File: src/rtl/bnn_ctrl_pkg.sv
// Shared definitions for the binarized-layer controllers.
package bnn_ctrl_pkg;

  // Controller state encodings shared by all layer controllers.
  localparam logic [1:0] ST_IDLE = 2'd0;
  localparam logic [1:0] ST_RUN  = 2'd1;
  localparam logic [1:0] ST_DONE = 2'd2;

  // Bits needed to hold values 0..n-1; never less than one bit.
  function automatic int unsigned clog2(input longint unsigned n);
    int unsigned     w;
    longint unsigned v;
    w = 0;
    v = (n > 64'd1) ? (n - 64'd1) : 64'd0;
    while (v > 64'd0) begin
      w++;
      v = v >> 1;
    end
    return (w == 0) ? 1 : w;
  endfunction

endpackage

File: src/rtl/fold_counter.sv
// Modulo-N counter with synchronous clear and enable; wrap_c flags value==N-1.
module fold_counter
  import bnn_ctrl_pkg::*;
#(
  parameter int unsigned N = 2,
  parameter int unsigned W = clog2(64'(N))
) (
  input  logic         clk,
  input  logic         rst,
  input  logic         clr,
  input  logic         en,
  output logic [W-1:0] value,
  output logic         wrap_c
);

  logic [W-1:0] value_q;
  logic [W-1:0] value_d;

  assign wrap_c = (value_q == W'(N - 1));
  assign value  = value_q;

  // Next count: clear wins over enable; wrap back to zero after N-1.
  always_comb begin
    value_d = value_q;
    if (clr) begin
      value_d = '0;
    end else if (en) begin
      value_d = wrap_c ? '0 : value_q + W'(1);
    end
  end

  // Count register.
  always_ff @(posedge clk) begin
    if (rst) begin
      value_q <= '0;
    end else begin
      value_q <= value_d;
    end
  end

endmodule

File: src/rtl/weight_fetch_scheduler.sv
// Walks images x neuron folds x synapse folds and streams weight addresses
// over a valid/ready handshake, flagging fold and image boundaries.
module weight_fetch_scheduler
  import bnn_ctrl_pkg::*;
#(
  parameter int unsigned SYNAPSE_FOLD = 18,
  parameter int unsigned NEURON_FOLD  = 4,
  parameter int unsigned ADDR_WIDTH   = 12,
  parameter int unsigned IMG_WIDTH    = 16
) (
  input  logic                  clk,
  input  logic                  rst,
  input  logic                  start,
  input  logic [IMG_WIDTH-1:0]  img_count,
  output logic                  busy,
  output logic                  done,
  output logic [ADDR_WIDTH-1:0] mem_addr,
  output logic                  mem_valid,
  input  logic                  mem_ready,
  output logic                  syn_last,
  output logic                  img_last
);

  localparam int unsigned TOTAL = SYNAPSE_FOLD * NEURON_FOLD;
  localparam int unsigned SYN_W = clog2(64'(SYNAPSE_FOLD));
  localparam int unsigned NRN_W = clog2(64'(NEURON_FOLD));
  localparam int unsigned ADR_W = clog2(64'(TOTAL));

  // Reject fold shapes that cannot be addressed.
  if (SYNAPSE_FOLD < 1 || NEURON_FOLD < 1 ||
      64'(TOTAL) > (64'd1 << ADDR_WIDTH)) begin : g_param_check
    $error("weight_fetch_scheduler: invalid fold / address width parameters");
  end

  logic [1:0]           state_q, state_d;
  logic [IMG_WIDTH-1:0] img_cnt_q, img_cnt_d;
  logic [IMG_WIDTH-1:0] img_max_q, img_max_d;
  logic                 run_q, run_d;
  logic                 done_q, done_d;

  logic                 cnt_clr_c;
  logic                 beat_c;
  logic                 syn_wrap_c;
  logic                 nrn_wrap_c;
  logic                 addr_wrap_c;
  logic [SYN_W-1:0]     syn_val;
  logic [NRN_W-1:0]     nrn_val;
  logic [ADR_W-1:0]     addr_val;
  logic                 unused_ok;

  // Synapse position inside the current neuron fold.
  fold_counter #(.N(SYNAPSE_FOLD), .W(SYN_W)) u_syn_cnt (
    .clk    (clk),
    .rst    (rst),
    .clr    (cnt_clr_c),
    .en     (beat_c),
    .value  (syn_val),
    .wrap_c (syn_wrap_c)
  );

  // Neuron fold inside the current image.
  fold_counter #(.N(NEURON_FOLD), .W(NRN_W)) u_nrn_cnt (
    .clk    (clk),
    .rst    (rst),
    .clr    (cnt_clr_c),
    .en     (beat_c && syn_wrap_c),
    .value  (nrn_val),
    .wrap_c (nrn_wrap_c)
  );

  // Running weight address; wraps together with the neuron fold counter.
  fold_counter #(.N(TOTAL), .W(ADR_W)) u_addr_cnt (
    .clk    (clk),
    .rst    (rst),
    .clr    (cnt_clr_c),
    .en     (beat_c),
    .value  (addr_val),
    .wrap_c (addr_wrap_c)
  );

  assign unused_ok = ^{syn_val, nrn_val};

  // Next state, image bookkeeping and registered status outputs.
  always_comb begin
    state_d   = state_q;
    img_cnt_d = img_cnt_q;
    img_max_d = img_max_q;
    cnt_clr_c = 1'b0;
    beat_c    = 1'b0;
    case (state_q)
      ST_IDLE: begin
        if (start) begin
          cnt_clr_c = 1'b1;
          img_cnt_d = '0;
          img_max_d = img_count - IMG_WIDTH'(1);
          state_d   = (img_count != '0) ? ST_RUN : ST_DONE;
        end
      end
      ST_RUN: begin
        beat_c = mem_ready;
        if (beat_c && addr_wrap_c) begin
          if (img_cnt_q == img_max_q) begin
            state_d = ST_DONE;
          end else begin
            img_cnt_d = img_cnt_q + IMG_WIDTH'(1);
          end
        end
      end
      ST_DONE: begin
        state_d = ST_IDLE;
      end
      default: begin
        state_d = ST_IDLE;
      end
    endcase
    run_d  = (state_d == ST_RUN);
    done_d = (state_d == ST_DONE);
  end

  // State and status registers.
  always_ff @(posedge clk) begin
    if (rst) begin
      state_q   <= ST_IDLE;
      img_cnt_q <= '0;
      img_max_q <= '0;
      run_q     <= 1'b0;
      done_q    <= 1'b0;
    end else begin
      state_q   <= state_d;
      img_cnt_q <= img_cnt_d;
      img_max_q <= img_max_d;
      run_q     <= run_d;
      done_q    <= done_d;
    end
  end

  assign busy      = run_q;
  assign mem_valid = run_q;
  assign done      = done_q;
  assign mem_addr  = ADDR_WIDTH'(addr_val);
  assign syn_last  = run_q && syn_wrap_c;
  assign img_last  = run_q && syn_wrap_c && nrn_wrap_c;

endmodule

File: config.mk
export PLATFORM = asap7
export DESIGN_NAME = weight_fetch_scheduler
export DESIGN_NICKNAME = d
export VERILOG_FILES = /design/src/rtl/bnn_ctrl_pkg.sv /design/src/rtl/fold_counter.sv /design/src/rtl/weight_fetch_scheduler.sv
export SDC_FILE = /design/constraint.sdc
export NUM_CORES = 1
export LEC_CHECK = 0
export ABC_AREA = 1
export BUFFER_PORTS_ARGS = -buffer_cell BUFx2_ASAP7_75t_R
export CAP_MARGIN = 20
export CORE_MARGIN = 0.5
export CORE_UTILIZATION = 45
export CORNER = BC
export CTS_CLUSTER_SIZE = 40
export DETAILED_ROUTE_END_ITERATION = 10
export PLACE_DENSITY = 0.77
export SYNTH_ARGS = -nofsm -noshare
export SYNTH_HDL_FRONTEND = slang
export SYNTH_HIERARCHICAL = 1
export SYNTH_MINIMUM_KEEP_SIZE = 0
export SYNTH_SLANG_ARGS = --single-unit
File: constraint.sdc
# times in ps, capacitances in fF
create_clock -name clk -period 340 [get_ports clk]
set_input_delay 68 -clock clk [delete_from_list [all_inputs] [get_ports clk]]
set_output_delay 68 -clock clk [all_outputs]
set_load 5 [all_outputs]
Word level (Yosys, flattened, before mapping)
Cells that the tools add are included.

Add/subtract/negate cells: 5. Multipliers: 0. Divide/modulo/power cells: 0. Order comparisons: 0. Equal/unequal tests: 10. Shift operators: 0. Multiplexer cells: 15. Bitwise logic cells: 0. Reductions and logical operators: 10.

Operator list (count): $mux 16 (3); $pmux 16 s2 (1); $add 16x1->16 const B (1); $eq 16x16->1 (1); $reduce_bool 16->1 (1); $sub 16x1->16 const B (1); $mux 2 (5); $add 7x1->7 const B (1); $eq 7x7->1 const B (1); $mux 7 (1); $ne 2x2->1 const B (3); $add 5x1->5 const B (1); $eq 5x5->1 const B (1); $mux 5 (1); $eq 2x1->1 const B (2); $eq 2x2->1 const B (2); $logic_and 1x1->1 (4); $pmux 2 s2 (1); $reduce_and 4->1 (1); $mux 1 (3); $add 2x1->2 const B (1); $logic_not 2->1 (1); $reduce_and 2->1 (1); $reduce_bool 2->1 (1); $reduce_or 2->1 (1).

Flip-flop bits (word level): 50. Latch bits: 0. Bits in writable memories: 0. ROM bits: 0. Input bits: 20. Output and inout bits: 17. Memories kept: 0.

Longest topological paths before layout
Gate-level depths: netlist of the first run.

Depth after elaboration: 5. Gate-level depth with buffers: 13. Depth with buffers taken out: 12.

By module
Netlist of the first run, hierarchy kept.

Modules (own cells, without submodules): weight_fetch_scheduler (times used 1, cells an instance 337, area each 40.999 um2, sequential area each 9.914 um2); fold_counter at u_addr_cnt (times used 1, cells an instance 51, area each 6.299 um2, sequential area each 2.041 um2); fold_counter at u_syn_cnt (times used 1, cells an instance 36, area each 4.811 um2, sequential area each 1.458 um2); fold_counter at u_nrn_cnt (times used 1, cells an instance 13, area each 1.779 um2, sequential area each 0.583 um2).

Least setup slack after synthesis of the first run
OpenSTA, ideal clock, no wires.

Kind: reg-to-reg. From: reg u_addr_cnt.value_q[3], in the netlist u_addr_cnt/value[3]. To: reg img_cnt_q[6]. Data arrival time: 222.2 ps. Required time: 328.4 ps. Slack: 106.2 ps. Cell stages (with the launch flop): 14. Path buffers: 1. Path through: DFFHQNx1 INVx4 NOR2x1 AND2x2 NAND2x1 INVx1 AND2x2 AND2x2 INVx1 AOI21x1 NOR2x2 BUFx12f NAND2x1 AOI21x1.

Longest elaborated chain between the ends: 4.

RTL lines: start, declared (RTL line fold_counter.sv:16) `logic [W-1:0] value_q;`; start signal, assigned (RTL line fold_counter.sv:37) `value_q <= value_d;`; $eq 7x7->1 (RTL line fold_counter.sv:19) `assign wrap_c = (value_q == W'(N - 1));`; net addr_wrap_c (RTL line weight_fetch_scheduler.sv:45) `logic addr_wrap_c;`; $logic_and 1x1->1 (RTL line weight_fetch_scheduler.sv:101) `if (beat_c && addr_wrap_c) begin`; $ne 2x2->1 (no line); $reduce_and 4->1 (no line); end signal, assigned (RTL line weight_fetch_scheduler.sv:130) `img_cnt_q <= img_cnt_d;`; end, declared (RTL line weight_fetch_scheduler.sv:36) `logic [IMG_WIDTH-1:0] img_cnt_q, img_cnt_d;`.

The timed path passes the listed nets, and every way through them passes these cells. A chain may end at the register's enable or synchronous reset.

Worst setup path after layout of the first run
From: reg u_syn_cnt.value_q[0], in the netlist u_syn_cnt/value[0]. To: out syn_last.

Longest elaborated chain between the ends: 2.

RTL lines: start, declared (RTL line fold_counter.sv:16); start signal, assigned (RTL line fold_counter.sv:37); $eq 5x5->1 (RTL line fold_counter.sv:19); net syn_wrap_c (RTL line weight_fetch_scheduler.sv:43) `logic syn_wrap_c;`; $logic_and 1x1->1 (RTL line weight_fetch_scheduler.sv:141) `assign syn_last = run_q && syn_wrap_c;`; end, declared (RTL line weight_fetch_scheduler.sv:20) `output logic syn_last,`.

The timed path passes the listed nets, and every way through them passes these cells.

==> results.md, run 1 <==
* Status: finished, final reports clean
* Critical setup path kind: reg2out
* Clock period minus worst slack at 259.4 ps
* Ratio of cells with drive above 1 in the final layout at 0.2959
* Vias at 3234
* Ports at 37
* Hold-critical path depth at 1
* Cts hold-fix bufs at 0
* Routed WL per cell at 1.462 um
* Drt initial violations at 42
* Final count of pins violating max slew at 0
* Clock power share at 0.318
* FF-to-FF setup slack at 87 ps
* Htree depth at 2
* Core box area at 117.2 sq um
* Worst VDD drop at 3.546 mV
* Part of the cycle the worst path needs at 0.7631
* DP Wirelength at 624.8 um
* Warnings from Yosys at 35
* Hold endpoint: u_syn_cnt/value[3]
* FF-to-FF Start: u_addr_cnt/value[0]
* Endpoints failing setup at 0
* Drt total wl at 794 um
* Vias in the first global route at 3162
* Final Hold Viols at 0
* Worst setup startpoint: u_syn_cnt/value[0]
* Die H at 11.93 um
* CTS sink cnt at 48
* CP startpoint kind: flop
* # Post-CTS Setup Buffers at 0
* First-pass GRT wire length at 1356 um
* Hold path start: u_syn_cnt/value[3]
* Fmax at 3854 MHz
* Remaining Overflow, GRT at 0
* Clock Path Buffers at 2
* Final ANT Viol Nets at 0
* Vias per cell at 5.956
* Port bufs at 31
* Critical Path End Type: primary output
* Residual DRC count at 0
* Area Overhead vs Synth at 8.374%
* Switch share at 0.2997
* Seq pwr share at 0.441
* Combinational power share at 0.241
* GRT Total Usage at 0.07360
* GP Congestion at 0.5555
* CTS tree: done
* Tightest Pin Transition at 103.4 ps
* Row Count at 40
* Full die area at 142.4 sq um
* R2R Path End: img_cnt_q[7]
* Min-delay worst type: reg2reg
* Clock Pin Slew Worst Setup and Hold Paths at 22 ps
* Net switching power at 0.0001608 W
* Initial core utilization at 0.4590
* Diode count at 0
* Int Power at 0.0003758 W
* Final Net Count at 482
* CP required at 272 ps
* Cts repair resizes at 0
* Worst r2r path cells at 11
* RSZ-0062 raised after global routing: false
* Root buffer cell: BUFx4
* WHS at 38.98 ps
* Synthesized area at 53.80 sq um
* LEAKAGE at 35.70 nW
* Top fanout value on the critical path at 4
* Max_cap viols at 0
* Largest net degree at the start of global routing at 24
* TritonCTS Buffers at 5
* Clock skew at 2.755 ps
* Synth Instances at 435
* Power density over the cells at 9203 mW/mm^2
* Setup_tns at 0 ps
* Initial DRT Pass Iterations at 4
* Worst skew pair latency at 44 ps
* Syn avg cell area at 0.1237 sq um
* Chip Width at 11.93 um
* WP data arrival at 191 ps
* Max-slew headroom at 0.6768
## cell usage in the layout, fill, tap and decap left out, types with 8 or more instances in the layout
cell,n
NOR2x2,9
AND3x1,11
DFFHQNx1,48
BUFx2,31
AO21x1,19
NOR2x1,62
NAND2x2,8
AND2x2,17
AOI21x1,32
NAND3x1,8
OAI21x1,15
XOR2x2,24
INVx1,49
NAND2x1,59
XNOR2x2,14
## worst max-delay path, stage by stage, from the launching register on
cell	delay (ps)
DFFHQNx1	66
NOR2x2	17
NAND3x1	15
INVx1	13
AND2x2	16
BUFx2	19
## layer usage
layer  GRT usage  vias up  routed length, um
M7             0        -                  0
M4       0.01556       24                 39
M2        0.1726     1749                340
M5       0.01931        2                 18
M1             -     1376                  -
M6             0        0                  0
M3        0.1501       83                395
## state kept, by name (all words and copies together), names as in the netlist
name and flops:
img_cnt_q 16, img_max_q 16, u_addr_cnt/value 7, u_syn_cnt/value 5, state_q 2, u_nrn_cnt/value 2
## area by class of cell
| class | count | area, sq um |
|---|---|---|
| tie | 5 | 0.2187 |
| inverter | 59 | 2.931 |
| clock inverter | 1 | 0.07290 |
| clock buffer | 7 | 1.181 |
| tap | 80 | 2.333 |
| fill | 609 | 58.92 |
| sequential | 48 | 14.00 |
| multi-input combinational | 309 | 35.05 |
| timing repair buffer | 34 | 2.522 |
## power groups by stage
stage	Clock, W	Sequential (W)	Combinational (W)
floorplan	0	0.000244	0.000118
finish	0.000170	0.000237	0.000129
CTS	0.000173	0.000237	0.000130
global placement	0	0.000245	0.000129
detailed placement	0	0.000246	0.000130
global route	0.000179	0.000238	0.000135
## how the worst max path moves through the flow
stage | to | slack [ps] | cells after the start
final | syn_last | 81 | 5
after global routing | syn_last | 75 | 5
after CTS | syn_last | 80 | 5
after detailed placement | img_cnt_q[7] | 89 | 11
after global placement | img_cnt_q[7] | 91 | 11
after floorplan | img_cnt_q[6] | 106 | 13
## per-stage QoR
step           area [sq um]  setup WS [ps]  power [W]  instances    util
2_1_floorplan         53.98          106.2  0.0003624        439       -
3_3_place_gp          57.05          91.41  0.0003740        535  0.4867
3_5_place_dp          57.05          88.69  0.0003755        535  0.4867
4_1_cts               58.31          79.84  0.0005407        543  0.4974
5_1_grt               58.31          74.80  0.0005519        543  0.4974
6_report              58.31          80.56  0.0005366        543  0.4974
No activity file was read; power rests on OpenSTA's default activity.
==> inputs of run 2 (changes only) <==
Settings changed: PLACE_DENSITY 0.77 to 0.79.
Clock period 340 ps to 230 ps, I/O delays scaled along.
==> results.md, run 2 (synthesized netlist as in run 1, its figures left out) <==
* CP required at 184 ps
* Clock period minus worst slack at 224.1 ps
* R2R Path End: img_cnt_q[8]
* M4 Use GR at 0.01585
* Ratio of cells with drive above 1 in the final layout at 0.3320
* Pwr Total at 0.0007493 W
* Worst skew pair latency at 44 ps
* WP data arrival at 178 ps
* Root buffer cell: BUFx4
* CTS tree: done
* Worst r2r path cells at 12
* Endpoints failing setup at 0
* Vias in the first global route at 3184
* Residual DRC count at 0
* FF-to-FF Start: u_addr_cnt/value[3]
* Chip Width at 11.93 um
* Cts hold-fix bufs at 0
* Max-slew headroom at 0.7927
* Critical setup path kind: reg2out
* Diode count at 0
* Htree depth at 2
* Critical Path End Type: primary output
* Final ANT Viol Nets at 0
* Row Count at 40
* Drt initial violations at 57
* Commonest cells after routing, fill and taps aside: NOR2x1 (62), NAND2x1 (59), INVx1 (49)
* Ports at 37
* Final count of pins violating max slew at 0
* Final Util at 0.5114
* Most common cell after layout, fill and taps aside: NOR2x1
* Drt total wl at 804 um
* Max_cap viols at 0
* Initial core utilization at 0.4590
* Die H at 11.93 um
* Top Usage Layer GRT: M2
* Vias per cell at 5.867
* Part of the cycle the worst path needs at 0.9743
* Dpl cell area at 58.09 sq um
* GRT M2 Usage at 0.1671
* Min-delay worst type: in2reg
* GP Congestion at 0.5327
* Clock Pin Slew Worst Setup and Hold Paths at 20 ps
* Hold-critical path depth at 3
* LEAKAGE at 37.90 nW
* Remaining Overflow, GRT at 0
* First-pass GRT wire length at 1363 um
* Power density over the cells at 12500 mW/mm^2
* CTS sink cnt at 48
* Clock skew at 2.599 ps
* FF-to-FF setup slack at 7 ps
* Core box area at 117.2 sq um
* GRT Total Usage at 0.07422
* Clock Path Buffers at 2
* Final Net Count at 501
* Largest net degree at the start of global routing at 23
* Hold endpoint: img_max_q[5]
* Full die area at 142.4 sq um
* Worst VDD drop at 5.026 mV
* Design area at 59.95 sq um
* WHS at 17.72 ps
* Final Hold Viols at 0
* TritonCTS Buffers at 5
* CP startpoint kind: flop
* Routed WL per cell at 1.431 um
* Initial DRT Pass Iterations at 2
* Final WS setup at 5.911 ps
* Vias at 3297
* Area Overhead vs Synth at 11.44%
* M3 usage at 0.1551
* Tightest Pin Transition at 66.32 ps
* Fmax at 4463 MHz
* Port bufs at 31
* DP Wirelength at 637 um
* Status: finished, final reports clean
* Hold path start: img_count[5]
* DP Worst Slack at 2.543 ps
* Top fanout value on the critical path at 3
-- run 2: changes by cell type in the layout (fill, tap and decap cells not counted) --
| cell | previous run | this run |
|---|---|---|
| BUFx3 | 3 | 18 |
| BUFx6f | 0 | 4 |
| DFFHQNx1 | 48 | 44 |
| DFFHQNx2 | 0 | 4 |
| BUFx2 | 31 | 33 |
| AND2x2 | 17 | 16 |
| AND2x4 | 1 | 2 |
| BUFx24 | 1 | 0 |
| INVx3 | 3 | 2 |
-- run 2: timing repair --
item | CTS | global route
endpoints found under the hold margin | 0 | 0
pin swaps | 0 | 2
setup buffers | 0 | 9
endpoints found under the setup margin | 2 | 13
gates resized for setup | 1 | 0
-- run 2: metrics by stage --
step                cells  TNS [ps]
floorplan             439    -2.502
global placement      545         0
detailed placement    545         0
CTS                   553         0
global route          562   -0.4239
finish                562         0
-- run 2: cell type report --
class,count,area (sq um)
sequential,48,14.06
clock buffer,8,0.8894
tie,5,0.2187
timing repair buffer,53,4.418
inverter,59,2.931
multi-input combinational,309,35.11
fill,618,57.27
tap,80,2.333
-- run 2: power breakdown --
group	switching, W	internal (W)	leakage (nW)
clock network	0.000103	0.0000928	0.696
registers	0.0000182	0.000332	8.03
logic	0.000112	0.0000916	29.2
-- run 2: how the worst max path moves through the flow --
stage,end,slack [ps],from,cells after the start
after floorplan,img_cnt_q[6],-0.5,u_addr_cnt/value[6],12
after global placement,img_cnt_q[0],4,u_addr_cnt/value[3],11
after detailed placement,img_cnt_q[7],3,u_addr_cnt/value[3],12
after CTS,syn_last,0.4,u_syn_cnt/value[1],6
after global routing,syn_last,-0.4,u_syn_cnt/value[1],6
final,syn_last,6,u_syn_cnt/value[1],6
-- run 2: critical path, stage by stage, from the launching register on --
cell and delay, ps:
DFFHQNx2 55, INVx5 10, NOR2x2 8, NAND3x1 14, INVx1 12, AND2x2 16
BUFx2 19
-- run 2: routing by layer --
metal	share of wire	up-vias	wire length [um]
M3	0.51	100	412
M7	0	-	0
M2	0.41	1758	327
M6	0	0	0
M4	0.051	26	41
M5	0.029	0	23
M1	-	1413	-
==> inputs of run 3 (changes only) <==
Settings changed: CELL_PAD_IN_SITES_DETAIL_PLACEMENT set to 1, CELL_PAD_IN_SITES_GLOBAL_PLACEMENT set to 1, CORE_UTILIZATION 45 to 43, PLACE_DENSITY 0.79 to 0.9.
==> results.md, run 3 (synthesized netlist as in run 1, its figures left out) <==
* Status: finished, final reports clean
* Max_cap viols at 0
* Power density over the cells at 12130 mW/mm^2
* Clock skew at 2.854 ps
* Final Net Count at 502
* Worst skew pair latency at 43 ps
* Cts hold-fix bufs at 0
* Wire length on M4 at 43 um
* FF-to-FF setup slack at 10 ps
* Layout Cells excl Fill at 565
* Full die area at 148.5 sq um
* Worst VDD drop at 6.324 mV
* Min-delay worst type: in2reg
* Clock Path Buffers at 2
* Vias at 3391
* Die H at 12.19 um
* Setup_tns at 0 ps
* Clock period minus worst slack at 224.5 ps
* Initial core utilization at 0.4369
* Chip Width at 12.19 um
* Core box area at 123.1 sq um
* CTS sink cnt at 48
* M2 wire length at 341 um
* LEAKAGE at 38.16 nW
* Htree depth at 2
* GP Congestion at 0.5078
* Ports at 37
* Area Overhead vs Synth at 11.49%
* Design area at 59.98 sq um
* Critical setup path kind: reg2out
* Top fanout value on the critical path at 3
* DP Wirelength at 739.6 um
* Fmax at 4453 MHz
* CP startpoint kind: flop
* Diode count at 0
* Part of the cycle the worst path needs at 0.9763
* Clock Pin Slew Worst Setup and Hold Paths at 20 ps
* Initial DRT Pass Iterations at 4
* Drt total wl at 913 um
* M3 WL at 511 um
* CP required at 184 ps
* Commonest cells after routing, fill and taps aside: NOR2x1 (62), NAND2x1 (58), INVx1 (49)
* Residual DRC count at 0
* Row Count at 41
* Endpoints failing setup at 0
* Final Hold Viols at 0
* Cell count after placement at 548
* Port bufs at 31
* TritonCTS Buffers at 5
* RSZ-0062 raised after global routing: false
* WP data arrival at 179 ps
* Ratio of cells with drive above 1 in the final layout at 0.3354
* Dpl cell area at 58.23 sq um
* Remaining Overflow, GRT at 0
* Final ANT Viol Nets at 0
* Top sig layer: M5
* Final count of pins violating max slew at 0
* Critical Path End Type: primary output
* CTS tree: done
* Vias per cell at 6.002
* Most common cell after layout, fill and taps aside: NOR2x1
* Routed WL per cell at 1.616 um
* Drt initial violations at 30
* First-pass GRT wire length at 1577 um
* Largest net degree at the start of global routing at 19
* Tightest Pin Transition at 69.21 ps
* Vias in the first global route at 3555
* Max-slew headroom at 0.7837
* GRT Total Usage at 0.08024
* Root buffer cell: BUFx4
[run 3: critical path: stages (launching register included)]
cell and delay (ps):
DFFHQNx2 51, INVx5 12, NOR2x2 9, NAND3x1 15
INVx1 12, AND2x2 16, BUFx2 19
[run 3: power by group]
group	internal [W]	leakage, nW	total [W]	switching, W
clock	0.0000740	0.554	0.000176	0.000102
sequential	0.000332	8.03	0.000350	0.0000182
combinational	0.0000889	29.6	0.000202	0.000113
[run 3: cell type report]
| class | count | area, sq um |
|---|---|---|
| clock buffers | 8 | 0.7727 |
| fillers | 862 | 63.16 |
| inverters | 59 | 2.931 |
| multi-input cells | 309 | 35.17 |
| flip-flops and latches | 48 | 14.06 |
| well taps | 82 | 2.391 |
| tie cells | 5 | 0.2187 |
| repair buffers | 54 | 4.447 |
[run 3: per-layer routing]
layer	vias to the layer above	global-route usage
M6	0	0
M1	1413	-
M5	0	0.01544
M3	106	0.1862
M4	25	0.01446
M7	-	0
M2	1847	0.1693
[run 3: stage by stage]
step	hold WS, ps	setup slack (ps)	utilization	total power (W)
after CTS	17.71	4.601	0.4824	0.0007315
after floorplan	37.09	-0.5255	-	0.0005358
after global routing	17.37	0.7855	0.4871	0.0007473
after detailed placement	39.20	1.061	0.4729	0.0005611
final	17.89	5.450	0.4871	0.0007276
after global placement	38.34	3.750	0.4729	0.0005571
[run 3: repair_timing]
action                                  4_1_cts  5_1_grt
pin swaps                                     0        1
endpoints found under the hold margin         0        0
endpoints found under the setup margin        4        7
resized for setup                             1        1
setup buffers                                 3        6
[run 3: worst paths after layout]
kind / from / end / cells after the start
worst min-delay path: img_count[15] / img_max_q[15] / 3
worst min register to register: u_syn_cnt/value[3] / u_syn_cnt/value[3] / 1
worst max-delay path: u_syn_cnt/value[1] / syn_last / 6
worst max register to register: u_addr_cnt/value[3] / img_cnt_q[7] / 13
